### src/rtl/fix_add_rr_arbiter.sv
// Shared saturating signed fixed-point adder behind a round-robin arbiter.
// One registered result slot carries the sum, the requester id and a clip flag.

module fix_add_sat #(
    parameter int DATA = 16
) (
    input  logic [DATA-1:0] a,
    input  logic [DATA-1:0] b,
    output logic [DATA-1:0] sum,
    output logic            clip
);
    localparam logic [DATA-1:0] MAXV = {1'b0, {(DATA-1){1'b1}}};
    localparam logic [DATA-1:0] MINV = {1'b1, {(DATA-1){1'b0}}};

    logic [DATA:0] wide;

    always_comb begin
        wide = {a[DATA-1], a} + {b[DATA-1], b};
        sum  = wide[DATA-1:0];
        clip = 1'b0;
        // The two top bits of the extended sum disagree only on overflow.
        case ({wide[DATA], wide[DATA-1]})
            2'b01: begin sum = MAXV; clip = 1'b1; end
            2'b10: begin sum = MINV; clip = 1'b1; end
            default: ;
        endcase
    end
endmodule

module fix_add_rr_arbiter #(
    parameter int DATA = 16,
    parameter int NREQ = 4,
    parameter int IDW  = 2,
    parameter int CNTW = 16
) (
    input  logic                 clk,
    input  logic                 rst_n,
    input  logic [NREQ-1:0]      req_valid,
    output logic [NREQ-1:0]      req_ready,
    input  logic [NREQ*DATA-1:0] req_a,
    input  logic [NREQ*DATA-1:0] req_b,
    output logic                 res_valid,
    input  logic                 res_ready,
    output logic [DATA-1:0]      res_data,
    output logic [IDW-1:0]       res_id,
    output logic                 res_sat,
    output logic [CNTW-1:0]      sat_cnt,
    input  logic                 sat_clr
);
    localparam logic [IDW:0]   NREQ_W = (IDW+1)'(NREQ);
    localparam logic [IDW-1:0] LAST   = IDW'(NREQ - 1);

    logic [IDW-1:0]  ptr, grant;
    logic [IDW:0]    idx;
    logic [NREQ-1:0] gnt_oh;
    logic            found, slot_free, accept;
    logic [DATA-1:0] a_sel, b_sel, sum;
    logic            clip;

    // Scan ptr, ptr+1, ... wrapping at NREQ; first valid requester wins.
    always_comb begin
        grant = '0;
        found = 1'b0;
        idx   = '0;
        for (int k = 0; k < NREQ; k++) begin
            idx = {1'b0, ptr} + (IDW+1)'(k);
            if (idx >= NREQ_W) idx = idx - NREQ_W;
            if (!found && req_valid[idx[IDW-1:0]]) begin
                found = 1'b1;
                grant = idx[IDW-1:0];
            end
        end
    end

    assign slot_free = ~res_valid | res_ready;
    assign accept    = slot_free & found;

    always_comb begin
        gnt_oh = '0;
        a_sel  = '0;
        b_sel  = '0;
        for (int i = 0; i < NREQ; i++) begin
            gnt_oh[i] = found && (grant == IDW'(i));
            a_sel = a_sel | (req_a[i*DATA +: DATA] & {DATA{gnt_oh[i]}});
            b_sel = b_sel | (req_b[i*DATA +: DATA] & {DATA{gnt_oh[i]}});
        end
    end

    assign req_ready = accept ? gnt_oh : '0;

    fix_add_sat #(.DATA(DATA)) u_add (
        .a    (a_sel),
        .b    (b_sel),
        .sum  (sum),
        .clip (clip)
    );

    always_ff @(posedge clk or negedge rst_n) begin
        if (!rst_n) begin
            res_valid <= 1'b0;
            res_data  <= '0;
            res_id    <= '0;
            res_sat   <= 1'b0;
            ptr       <= '0;
            sat_cnt   <= '0;
        end else begin
            if (accept) begin
                res_valid <= 1'b1;
                res_data  <= sum;
                res_id    <= grant;
                res_sat   <= clip;
                ptr       <= (grant == LAST) ? '0 : grant + 1'b1;
            end else if (res_ready) begin
                res_valid <= 1'b0;
            end
            // Clear wins over counting, but a clip in the clearing cycle still counts.
            if (sat_clr)
                sat_cnt <= (accept && clip) ? CNTW'(1) : '0;
            else if (accept && clip && (sat_cnt != {CNTW{1'b1}}))
                sat_cnt <= sat_cnt + 1'b1;
        end
    end
endmodule
### config.mk
export PLATFORM = asap7
export DESIGN_NAME = fix_add_rr_arbiter
export DESIGN_NICKNAME = d
export VERILOG_FILES = /design/src/rtl/fix_add_rr_arbiter.sv
export SDC_FILE = /design/constraint.sdc
export NUM_CORES = 1
export LEC_CHECK = 0
export ABC_AREA = 1
export BUFFER_PORTS_ARGS = -buffer_cell BUFx2_ASAP7_75t_R
export CAP_MARGIN = 20
export CELL_PAD_IN_SITES_DETAIL_PLACEMENT = 0
export CELL_PAD_IN_SITES_GLOBAL_PLACEMENT = 1
export CORE_MARGIN = 2.5
export CORE_UTILIZATION = 35
export CORNER = TC
export DETAILED_ROUTE_END_ITERATION = 6
export PLACE_DENSITY_LB_ADDON = 0.1
export SLEW_MARGIN = 5
export SYNTH_ARGS = -nofsm -noshare
export SYNTH_HDL_FRONTEND = slang
export SYNTH_SLANG_ARGS = --single-unit
export TNS_END_PERCENT = 20
### constraint.sdc
# times in ps, capacitances in fF
create_clock -name clk -period 2300 [get_ports clk]
set_clock_uncertainty 5 [all_clocks]
set_input_delay 0 -clock clk [delete_from_list [all_inputs] [get_ports clk]]
set_output_delay 0 -clock clk [all_outputs]
set_load 1 [all_outputs]
==> results.sh, run 1 <==
export IMPL_status="complete, no violations"
export IMPL_hold_end="res_data[15]"
export IMPL_drive_above_1_share_pct=32.1
export IMPL_grt_start_max_net_pins=39
export IMPL_antenna_cells=0
export IMPL_r2r_slack_ps=1134
export IMPL_gp_congestion=0.546
export IMPL_pin_count=176
export IMPL_worstSetupEndpointType="flop"
export IMPL_numPortBuffers=175
export IMPL_hold_buffers=15
export IMPL_ys_types=40
export IMPL_worstSetupPathType="flop to flop"
export IMPL_maxSlewHeadroom_pct=30.3
export IMPL_cp_buffers_inverters=3
export IMPL_drtIter0Drc=74
export IMPL_drc=0
export IMPL_cts_resized=0
export IMPL_worstPathRequired_ps=2339
export IMPL_ys_ff_latch=38
export IMPL_numCtsBuffers=5
export IMPL_dieHeight_um=19.2
export IMPL_hold_path_startpoint="req_b[63]"
export IMPL_cts_root_buf="BUFx4"
export IMPL_grt_pass1_wl_um=3180
export IMPL_period_share_pct=50.7
export IMPL_synthCells=620
export IMPL_path_common_cell="NOR2x1"
export IMPL_fp_dieArea_um2=369
export IMPL_r2r_worst_path_cells=28
export IMPL_core_region_area_um2=195
export IMPL_antenna_left=0
export IMPL_worstSkewPairLatency_ps=57
export IMPL_report_final_hold_viol_count=0
export IMPL_clk_pin_slew_worst_paths_ps=26
export IMPL_final_cell_mix="BUFx2, NAND2x1, INVx1"
export IMPL_rsz0062_at_grt="false"
export IMPL_overflow=0
export IMPL_tns_ps=0
export IMPL_wl_per_cell_um=2.24
export IMPL_row_count=51
export IMPL_netlist_area_um2=70.6
export IMPL_syn_avg_cell_area_um2=0.114
export IMPL_start_util_pct=36.2
export IMPL_cts_setup_buffers=0
export IMPL_arrival_ps=1205
export IMPL_critPathLaunchType="flop"
export IMPL_final_common_cell="BUFx2"
export IMPL_cts_sinks=38
export IMPL_synthFlopType="DFFASRHQNx1"
export IMPL_dr_total_vias=5812
export IMPL_drt_pass1_iterations=4
export IMPL_async_reset_ff_share_pct=100
export IMPL_max_freq_mhz=857
export IMPL_cpPeakStageDelay_ps=149
export IMPL_reg2reg_from="ptr[0]"
export IMPL_critPathSlowestCell="NOR2x1"
export IMPL_hpwl_um=1850
export IMPL_area_growth_pct=24.6
export IMPL_cts_tree="built"
export IMPL_ys_seq_area_share_pct=20.4
export IMPL_drv_cap=0
export IMPL_worstMarginPinSlew_ps=223
export IMPL_r2r_end="sat_cnt[15]"
export IMPL_drv_slew=0
export IMPL_finalSetupViolCount=0
export IMPL_wl_um=2100
export IMPL_die_w_um=19.2
export IMPL_period_needed_ps=1166
export IMPL_grt_usage_pct=6.87
export IMPL_hold_class="primary input to flop"
export IMPL_clock_path_buffers=2
export IMPL_via_per_inst=6.21
export IMPL_htree_levels=2
export IMPL_nets=971
export IMPL_hold_ws_ps=6.86
export IMPL_crit_fanout=23
export IMPL_grt_pass1_vias=5747
export IMPL_cp_top_family="simple AND/OR/NAND/NOR gates"
export IMPL_yosysWarningCount=1
export IMPL_hold_path_depth=4
-- worst reg2reg max path: cells and delay by family (launching register included) --
family | cells | stage delay [ps]
and+or+nand+nor | 14 | 531
AOI/OAI and AO/OA | 9 | 269
DFF | 1 | 133
buffers and inverters | 3 | 107
adders and majority gates | 1 | 66
xor gates and xnor gates | 1 | 42
-- final cells by class --
class | count | area [µm²]
multi-input cells | 465 | 49.5
fillers | 1118 | 107
tie cells | 38 | 1.66
repair buffers | 193 | 14.2
inverters | 92 | 4.13
clock buffers | 7 | 0.889
flip-flops and latches | 38 | 14.4
clock inverters | 1 | 0.0875
well taps | 102 | 2.97
-- registers in the layout, summed over array words and instances, names as in the netlist --
| register | cells |
|---|---|
| res_data | 16 |
| res_sat | 1 |
| ptr | 2 |
| res_id | 2 |
| res_valid | 1 |
| sat_cnt | 16 |
-- Yosys cell counts, types with 4 or more instances --
cell / instances / area (µm²)
AOI221x1: 4 / 0.816
AND3x1: 49 / 4.29
BUFx2: 12 / 0.875
XNOR2x2: 5 / 0.802
BUFx3: 5 / 0.437
OR3x1: 11 / 0.962
BUFx6f: 6 / 0.875
OR2x2: 4 / 0.350
NAND3x1: 26 / 4.17
AOI211x1: 5 / 0.875
NAND2x2: 6 / 0.875
DFFASRHQNx1: 38 / 14.4
AOI22x1: 18 / 2.62
OA21x2: 5 / 0.510
INVx1: 89 / 3.89
AND2x2: 25 / 2.19
NAND2x1: 119 / 10.4
OAI21x1: 25 / 2.92
AO21x1: 23 / 2.01
NOR2x1: 74 / 6.47
XOR2x2: 8 / 1.28
AOI21x1: 33 / 3.85
-- metal layers --
metal | track usage, % | up-vias | wire length (µm)
M1 | - | 2384 | -
M2 | 13.6 | 3028 | 753
M3 | 11.4 | 297 | 825
M4 | 5.49 | 101 | 333
M5 | 3.79 | 2 | 188
M6 | 0 | 0 | 0
M7 | 0 | - | 0
-- how the worst max path moves through the flow --
stage	to	startpoint	cells after the start
after floorplan	sat_cnt[15]	ptr[0]	30
after global placement	sat_cnt[15]	ptr[0]	28
after detailed placement	sat_cnt[15]	ptr[0]	28
after CTS	sat_cnt[15]	ptr[0]	28
after global routing	sat_cnt[15]	ptr[0]	28
final	sat_cnt[15]	ptr[0]	28
-- logic make-up (layout without fill, tap and decap cells) --
| family | after synthesis | count (layout) | share of synthesized area (%) |
|---|---|---|---|
| AND/OR/NAND/NOR | 326 | 326 | 45.3 |
| buffers and inverters | 116 | 293 | 9.32 |
| flip-flops | 38 | 38 | 20.4 |
| XOR/XNOR | 14 | 14 | 3.20 |
| adder cells (fa/ha/maj) | 3 | 3 | 0.765 |
| other | 1 | 38 | 0.0620 |
| AO/OA/AOI/OAI | 122 | 122 | 20.9 |
-- per-stage QoR --
| step | setup slack [ps] | utilization [%] | std cells | cell area (µm²) |
|---|---|---|---|---|
| floorplan | 1474 | - | 657 | 72.2 |
| global placement | 1165 | 43.9 | 911 | 85.5 |
| detailed placement | 1139 | 44.1 | 913 | 85.8 |
| CTS | 1132 | 45.1 | 936 | 87.9 |
| global route | 1069 | 45.1 | 936 | 87.9 |
| finish | 1134 | 45.1 | 936 | 87.9 |
Power of run 1 is left out: the tool's default activity adds up to more than one toggle a clock period on the data nets, which glitch-free logic cannot reach.
==> run 2: changes to the inputs <==
- ABC_AREA: 1 -> 0
- clock period: 2300 -> 1187 ps (I/O delays scaled with it)
==> results.sh, run 2 <==
export IMPL_critPathLaunch="ptr[1]"
export IMPL_numCtsBuffers=5
export IMPL_dr_total_vias=5613
export IMPL_netlist_top_cells_count="AO21x1, INVx1, AND2x2"
export IMPL_r2r_end="sat_cnt[8]"
export IMPL_report_final_hold_viol_count=0
export IMPL_worstSetupEndpointType="flop"
export IMPL_worstPathRequired_ps=1224
export IMPL_die_w_um=18.3
export IMPL_fin_util_pct=45.8
export IMPL_synth_area_top_cells="DFFASRHQNx1, AO21x1, AND2x2"
export IMPL_synthFlopType="DFFASRHQNx1"
export IMPL_nets=839
export IMPL_pin_count=176
export IMPL_max_freq_mhz=997
export IMPL_antenna_left=0
export IMPL_r2r_slack_ps=184
export IMPL_fp_dieArea_um2=337
export IMPL_numPortBuffers=175
export IMPL_antenna_cells=0
export IMPL_fillers=972
export IMPL_ys_types=39
export IMPL_status="complete, no violations"
export IMPL_grt_start_max_net_pins=39
export IMPL_synthMostInstantiatedCell="AO21x1"
export IMPL_start_util_pct=36.2
export IMPL_period_needed_ps=1003
export IMPL_hpwl_um=1710
export IMPL_ys_seq_area_share_pct=23.1
export IMPL_final_cell_mix="BUFx2, AO21x1, INVx1"
export IMPL_synth_area_leader_cell="DFFASRHQNx1"
export IMPL_row_count=48
export IMPL_drtIter0Drc=194
export IMPL_htree_levels=2
export IMPL_synth_simple_area_share_pct=21.4
export IMPL_wl_per_cell_um=2.52
export IMPL_yosysWarningCount=1
export IMPL_vdd_drop_max_mv=1.15
export IMPL_hold_class="primary input to flop"
export IMPL_rsz0062_at_grt="false"
export IMPL_r2r_worst_path_cells=20
export IMPL_worstSetupPathType="flop to flop"
export IMPL_hold_buffers=12
export IMPL_drv_cap=0
export IMPL_area_growth_pct=26.4
export IMPL_clock_path_buffers=2
export IMPL_grt_usage_pct=6.87
export IMPL_drt_pass1_iterations=4
export IMPL_synthCells=501
export IMPL_drv_slew=0
export IMPL_cts_tree="built"
export IMPL_hold_path_depth=5
export IMPL_cts_resized=0
export IMPL_dpl_cell_area_um2=77.0
export IMPL_cts_sinks=38
export IMPL_cts_setup_buffers=0
export IMPL_synth_top_area_share_pct=23.1
export IMPL_arrival_ps=1039
export IMPL_drc=0
export IMPL_crit_end="sat_cnt[8]"
export IMPL_maxSlewHeadroom_pct=30.6
export IMPL_overflow=0
export IMPL_regArea_um2=14.4
export IMPL_reg2reg_from="ptr[1]"
export IMPL_multi_input_area_um2=42.9
export IMPL_worstMarginPinSlew_ps=222
export IMPL_synth_comb_area_leader="compound AO/OA/AOI/OAI gates"
export IMPL_async_reset_ff_share_pct=100
export IMPL_gp_congestion=0.579
export IMPL_grt_pass1_vias=5332
export IMPL_design_area_um2=78.8
export IMPL_synth_compound_area_share_pct=36.9
export IMPL_period_share_pct=84.5
export IMPL_wl_um=2010
export IMPL_tns_ps=0
export IMPL_core_region_area_um2=172
export IMPL_yosys_area_share_adder_pct=3.18
export IMPL_drive_above_1_share_pct=54.4
export IMPL_p_per_area_nw_per_um2=3690
export IMPL_dieHeight_um=18.3
export IMPL_top_regs="res_data x16, sat_cnt x16"
export IMPL_via_per_inst=7.03
export IMPL_clk_pin_slew_worst_paths_ps=27
export IMPL_ys_ff_latch=38
export IMPL_netlist_area_um2=62.4
export IMPL_synth_xor_area_share_pct=7.22
export IMPL_cts_root_buf="BUFx4"
export IMPL_finalSetupViolCount=0
export IMPL_crit_fanout=30
export IMPL_grt_pass1_wl_um=2930
export IMPL_worstSkewPairLatency_ps=59
export IMPL_final_common_cell="BUFx2"
export IMPL_leakagePower_nw=58.9
export IMPL_syn_avg_cell_area_um2=0.124
export IMPL_critPathLaunchType="flop"
-- run 2: per-stage QoR --
step | total power [mW] | std cells | setup slack (ps) | hold WS (ps)
after floorplan | 0.230 | 538 | 346 | -26.2
after global placement | 0.263 | 778 | 209 | 12.5
after detailed placement | 0.265 | 778 | 190 | 13.4
after CTS | 0.294 | 798 | 188 | 2.53
after global routing | 0.306 | 798 | 145 | 3.45
final | 0.291 | 798 | 184 | 3.19
-- run 2: worst max-delay path, stage by stage (launching register included) --
cell	delay [ps]
DFFASRHQNx1	110
INVx1	40
AO21x1	29
AO32x1	105
AND2x2	55
OR3x1	47
OA211x2	44
AND2x2	23
AO21x1	23
AO21x1	25
AO32x1	39
AO32x1	35
MAJx2	33
FAx1	122
XNOR2x2	55
NAND2x1	18
AO21x1	41
OR3x1	48
OR3x1	39
NAND2x1	12
OA211x2	28
-- run 2: layer usage --
metal / vias to the layer above / routed length (µm) / track usage [%]
M5: 0 / 228 / 5.01
M4: 114 / 271 / 4.79
M7: - / 0 / 0
M3: 351 / 825 / 11.9
M1: 2175 / - / -
M2: 2973 / 681 / 12.6
M6: 0 / 0 / 0
-- run 2: logic make-up (layout without fill, tap and decap cells) --
kind of cell | after synthesis | count (layout)
AOI/OAI and AO/OA | 186 | 186
and+or+nand+nor | 148 | 148
buffers and inverters | 86 | 250
DFF | 38 | 38
xor gates and xnor gates | 28 | 28
adders and majority gates | 14 | 14
other | 1 | 38
-- run 2: power breakdown --
group	switching [mW]	leakage [nW]	internal, mW
logic	0.0996	51.4	0.110
clock network	0.0144	1.24	0.0144
registers	0.00539	6.27	0.0466
-- run 2: layout make-up --
type / instances / share of cell area, %
multi-input combinational: 376 / 54.4
sequential: 38 / 18.3
timing repair buffer: 189 / 17.5
tap: 96 / 3.55
inverter: 53 / 2.96
tie: 38 / 2.11
clock buffer: 7 / 1.13
clock inverter: 1 / 0.111
-- run 2: how the worst min path moves through the flow --
| stage | from | endpoint | slack (ps) |
|---|---|---|---|
| after detailed placement | sat_clr | sat_cnt[12] | 13 |
| after global routing | req_b[32] | res_data[0] | 3 |
| after CTS | req_b[32] | res_data[0] | 3 |
| after global placement | res_ready | res_valid | 12 |
| final | req_b[32] | res_data[0] | 3 |
| after floorplan | rst_n | ptr[0] | -26 |
(Power assumes the default switching activity.)
==> run 3: changes to the inputs <==
- ABC_AREA: 0 -> 1
- clock period: 1187 -> 980 ps (I/O delays scaled with it)
==> results.sh, run 3 (synthesis results as in run 1) <==
export IMPL_status="complete, no violations"
export IMPL_report_final_hold_viol_count=0
export IMPL_worstSetupPathType="flop to flop"
export IMPL_wl_per_cell_um=2.21
export IMPL_numPortBuffers=175
export IMPL_grt_pass1_wl_um=3100
export IMPL_dieHeight_um=19.2
export IMPL_fp_dieArea_um2=369
export IMPL_maxSlewHeadroom_pct=44.6
export IMPL_top_regs="res_data x16, sat_cnt x16"
export IMPL_drt_pass1_iterations=4
export IMPL_worstPathRequired_ps=1019
export IMPL_r2r_end="sat_cnt[15]"
export IMPL_grt_start_max_net_pins=39
export IMPL_clk_pin_slew_worst_paths_ps=26
export IMPL_wl_um=2090
export IMPL_cts_sinks=38
export IMPL_period_needed_ps=928
export IMPL_r2r_worst_path_cells=30
export IMPL_max_freq_mhz=1080
export IMPL_worstSkewPairLatency_ps=58
export IMPL_drive_above_1_share_pct=33.1
export IMPL_antenna_left=0
export IMPL_r2r_slack_ps=52
export IMPL_nets=981
export IMPL_fillers=1108
export IMPL_core_region_area_um2=195
export IMPL_die_w_um=19.2
export IMPL_arrival_ps=967
export IMPL_worstSetupEndpointType="flop"
export IMPL_hold_class="primary input to flop"
export IMPL_antenna_cells=0
export IMPL_drc=0
export IMPL_cpPeakStageDelay_ps=65
export IMPL_start_util_pct=36.2
export IMPL_clock_path_buffers=2
export IMPL_regArea_um2=14.4
export IMPL_finalSetupViolCount=0
export IMPL_drtIter0Drc=50
export IMPL_critPathSlowestCell="FAx1"
export IMPL_numCtsBuffers=5
export IMPL_critPathLaunchType="flop"
export IMPL_hold_ws_ps=5.91
export IMPL_cts_root_buf="BUFx4"
export IMPL_final_common_cell="BUFx2"
export IMPL_final_cell_mix="BUFx2, NAND2x1, INVx1"
export IMPL_critPathLaunch="ptr[0]"
export IMPL_hold_end="res_data[15]"
export IMPL_area_growth_pct=25.8
export IMPL_dr_total_vias=5880
export IMPL_multi_input_area_um2=49.5
export IMPL_gp_congestion=0.543
export IMPL_pin_count=176
export IMPL_drv_cap=0
export IMPL_via_per_inst=6.22
export IMPL_drv_slew=0
export IMPL_grt_pass1_vias=5683
export IMPL_hold_path_depth=4
export IMPL_grt_usage_pct=6.73
export IMPL_crit_fanout=22
export IMPL_reg2reg_from="ptr[0]"
export IMPL_cts_tree="built"
export IMPL_hpwl_um=1860
export IMPL_hold_path_startpoint="req_b[63]"
export IMPL_row_count=51
export IMPL_htree_levels=2
export IMPL_path_common_cell="NOR2x1"
export IMPL_period_share_pct=94.7
export IMPL_overflow=0
export IMPL_rsz0062_at_grt="false"
export IMPL_worstMarginPinSlew_ps=177
export IMPL_tns_ps=0
## run 3: changes by cell type in the layout (fill, tap and decap cells not counted), moves of 28 or more
cell     delta
NAND2x1    +94
NOR2x1     +67
INVx1      +36
OA21x2     -34
AND3x1     +31
AO21x1     -30
AOI21x1    +28
## run 3: worst max path at each step
stage	slack [ps]	to
global route	11	sat_cnt[15]
finish	52	sat_cnt[15]
CTS	6	sat_cnt[15]
floorplan	154	sat_cnt[15]
global placement	28	sat_cnt[15]
detailed placement	11	sat_cnt[15]
## run 3: layout make-up
class | count | share of cell area (%)
inverter | 92 | 4.67
sequential | 38 | 16.2
timing repair buffer | 203 | 17.1
clock inverter | 2 | 0.164
tap | 102 | 3.35
tie | 38 | 1.87
multi-input combinational | 465 | 55.8
clock buffer | 6 | 0.772
## run 3: repair_timing
item | 4_1_cts | 5_1_grt
gates resized for setup | 0 | 5
hold buffers | 14 | 0
hold endpoints to repair | 45 | 0
setup buffers | 0 | 4
endpoints found under the setup margin | 0 | 13
## run 3: per-stage QoR
step | cell area, µm² | worst slack, ps | cells | utilization [%]
after floorplan | 72.2 | 154 | 657 | -
after global placement | 86.4 | 27.5 | 920 | 44.3
after detailed placement | 86.4 | 11.2 | 920 | 44.3
after CTS | 88.2 | 6.23 | 942 | 45.3
after global routing | 88.7 | 11.2 | 946 | 45.6
final | 88.7 | 51.9 | 946 | 45.6
## run 3: routing by layer
layer | vias to the layer above | routed length [µm] | GRT usage, %
M7 | - | 0 | 0
M2 | 3057 | 757 | 13.2
M4 | 95 | 318 | 5.21
M1 | 2405 | - | -
M6 | 0 | 0 | 0
M5 | 0 | 200 | 4.00
M3 | 323 | 818 | 11.2
## run 3: critical path: cells and delay by family (launching register included)
family                   cells  cell delay [ps]
flip-flops                   1               64
adder cells (fa/ha/maj)      1               65
AO/OA/AOI/OAI                8              169
AND/OR/NAND/NOR             14              351
buffers and inverters        5              155
XOR/XNOR                     2               90
Power of run 3 is left out for the same reason.
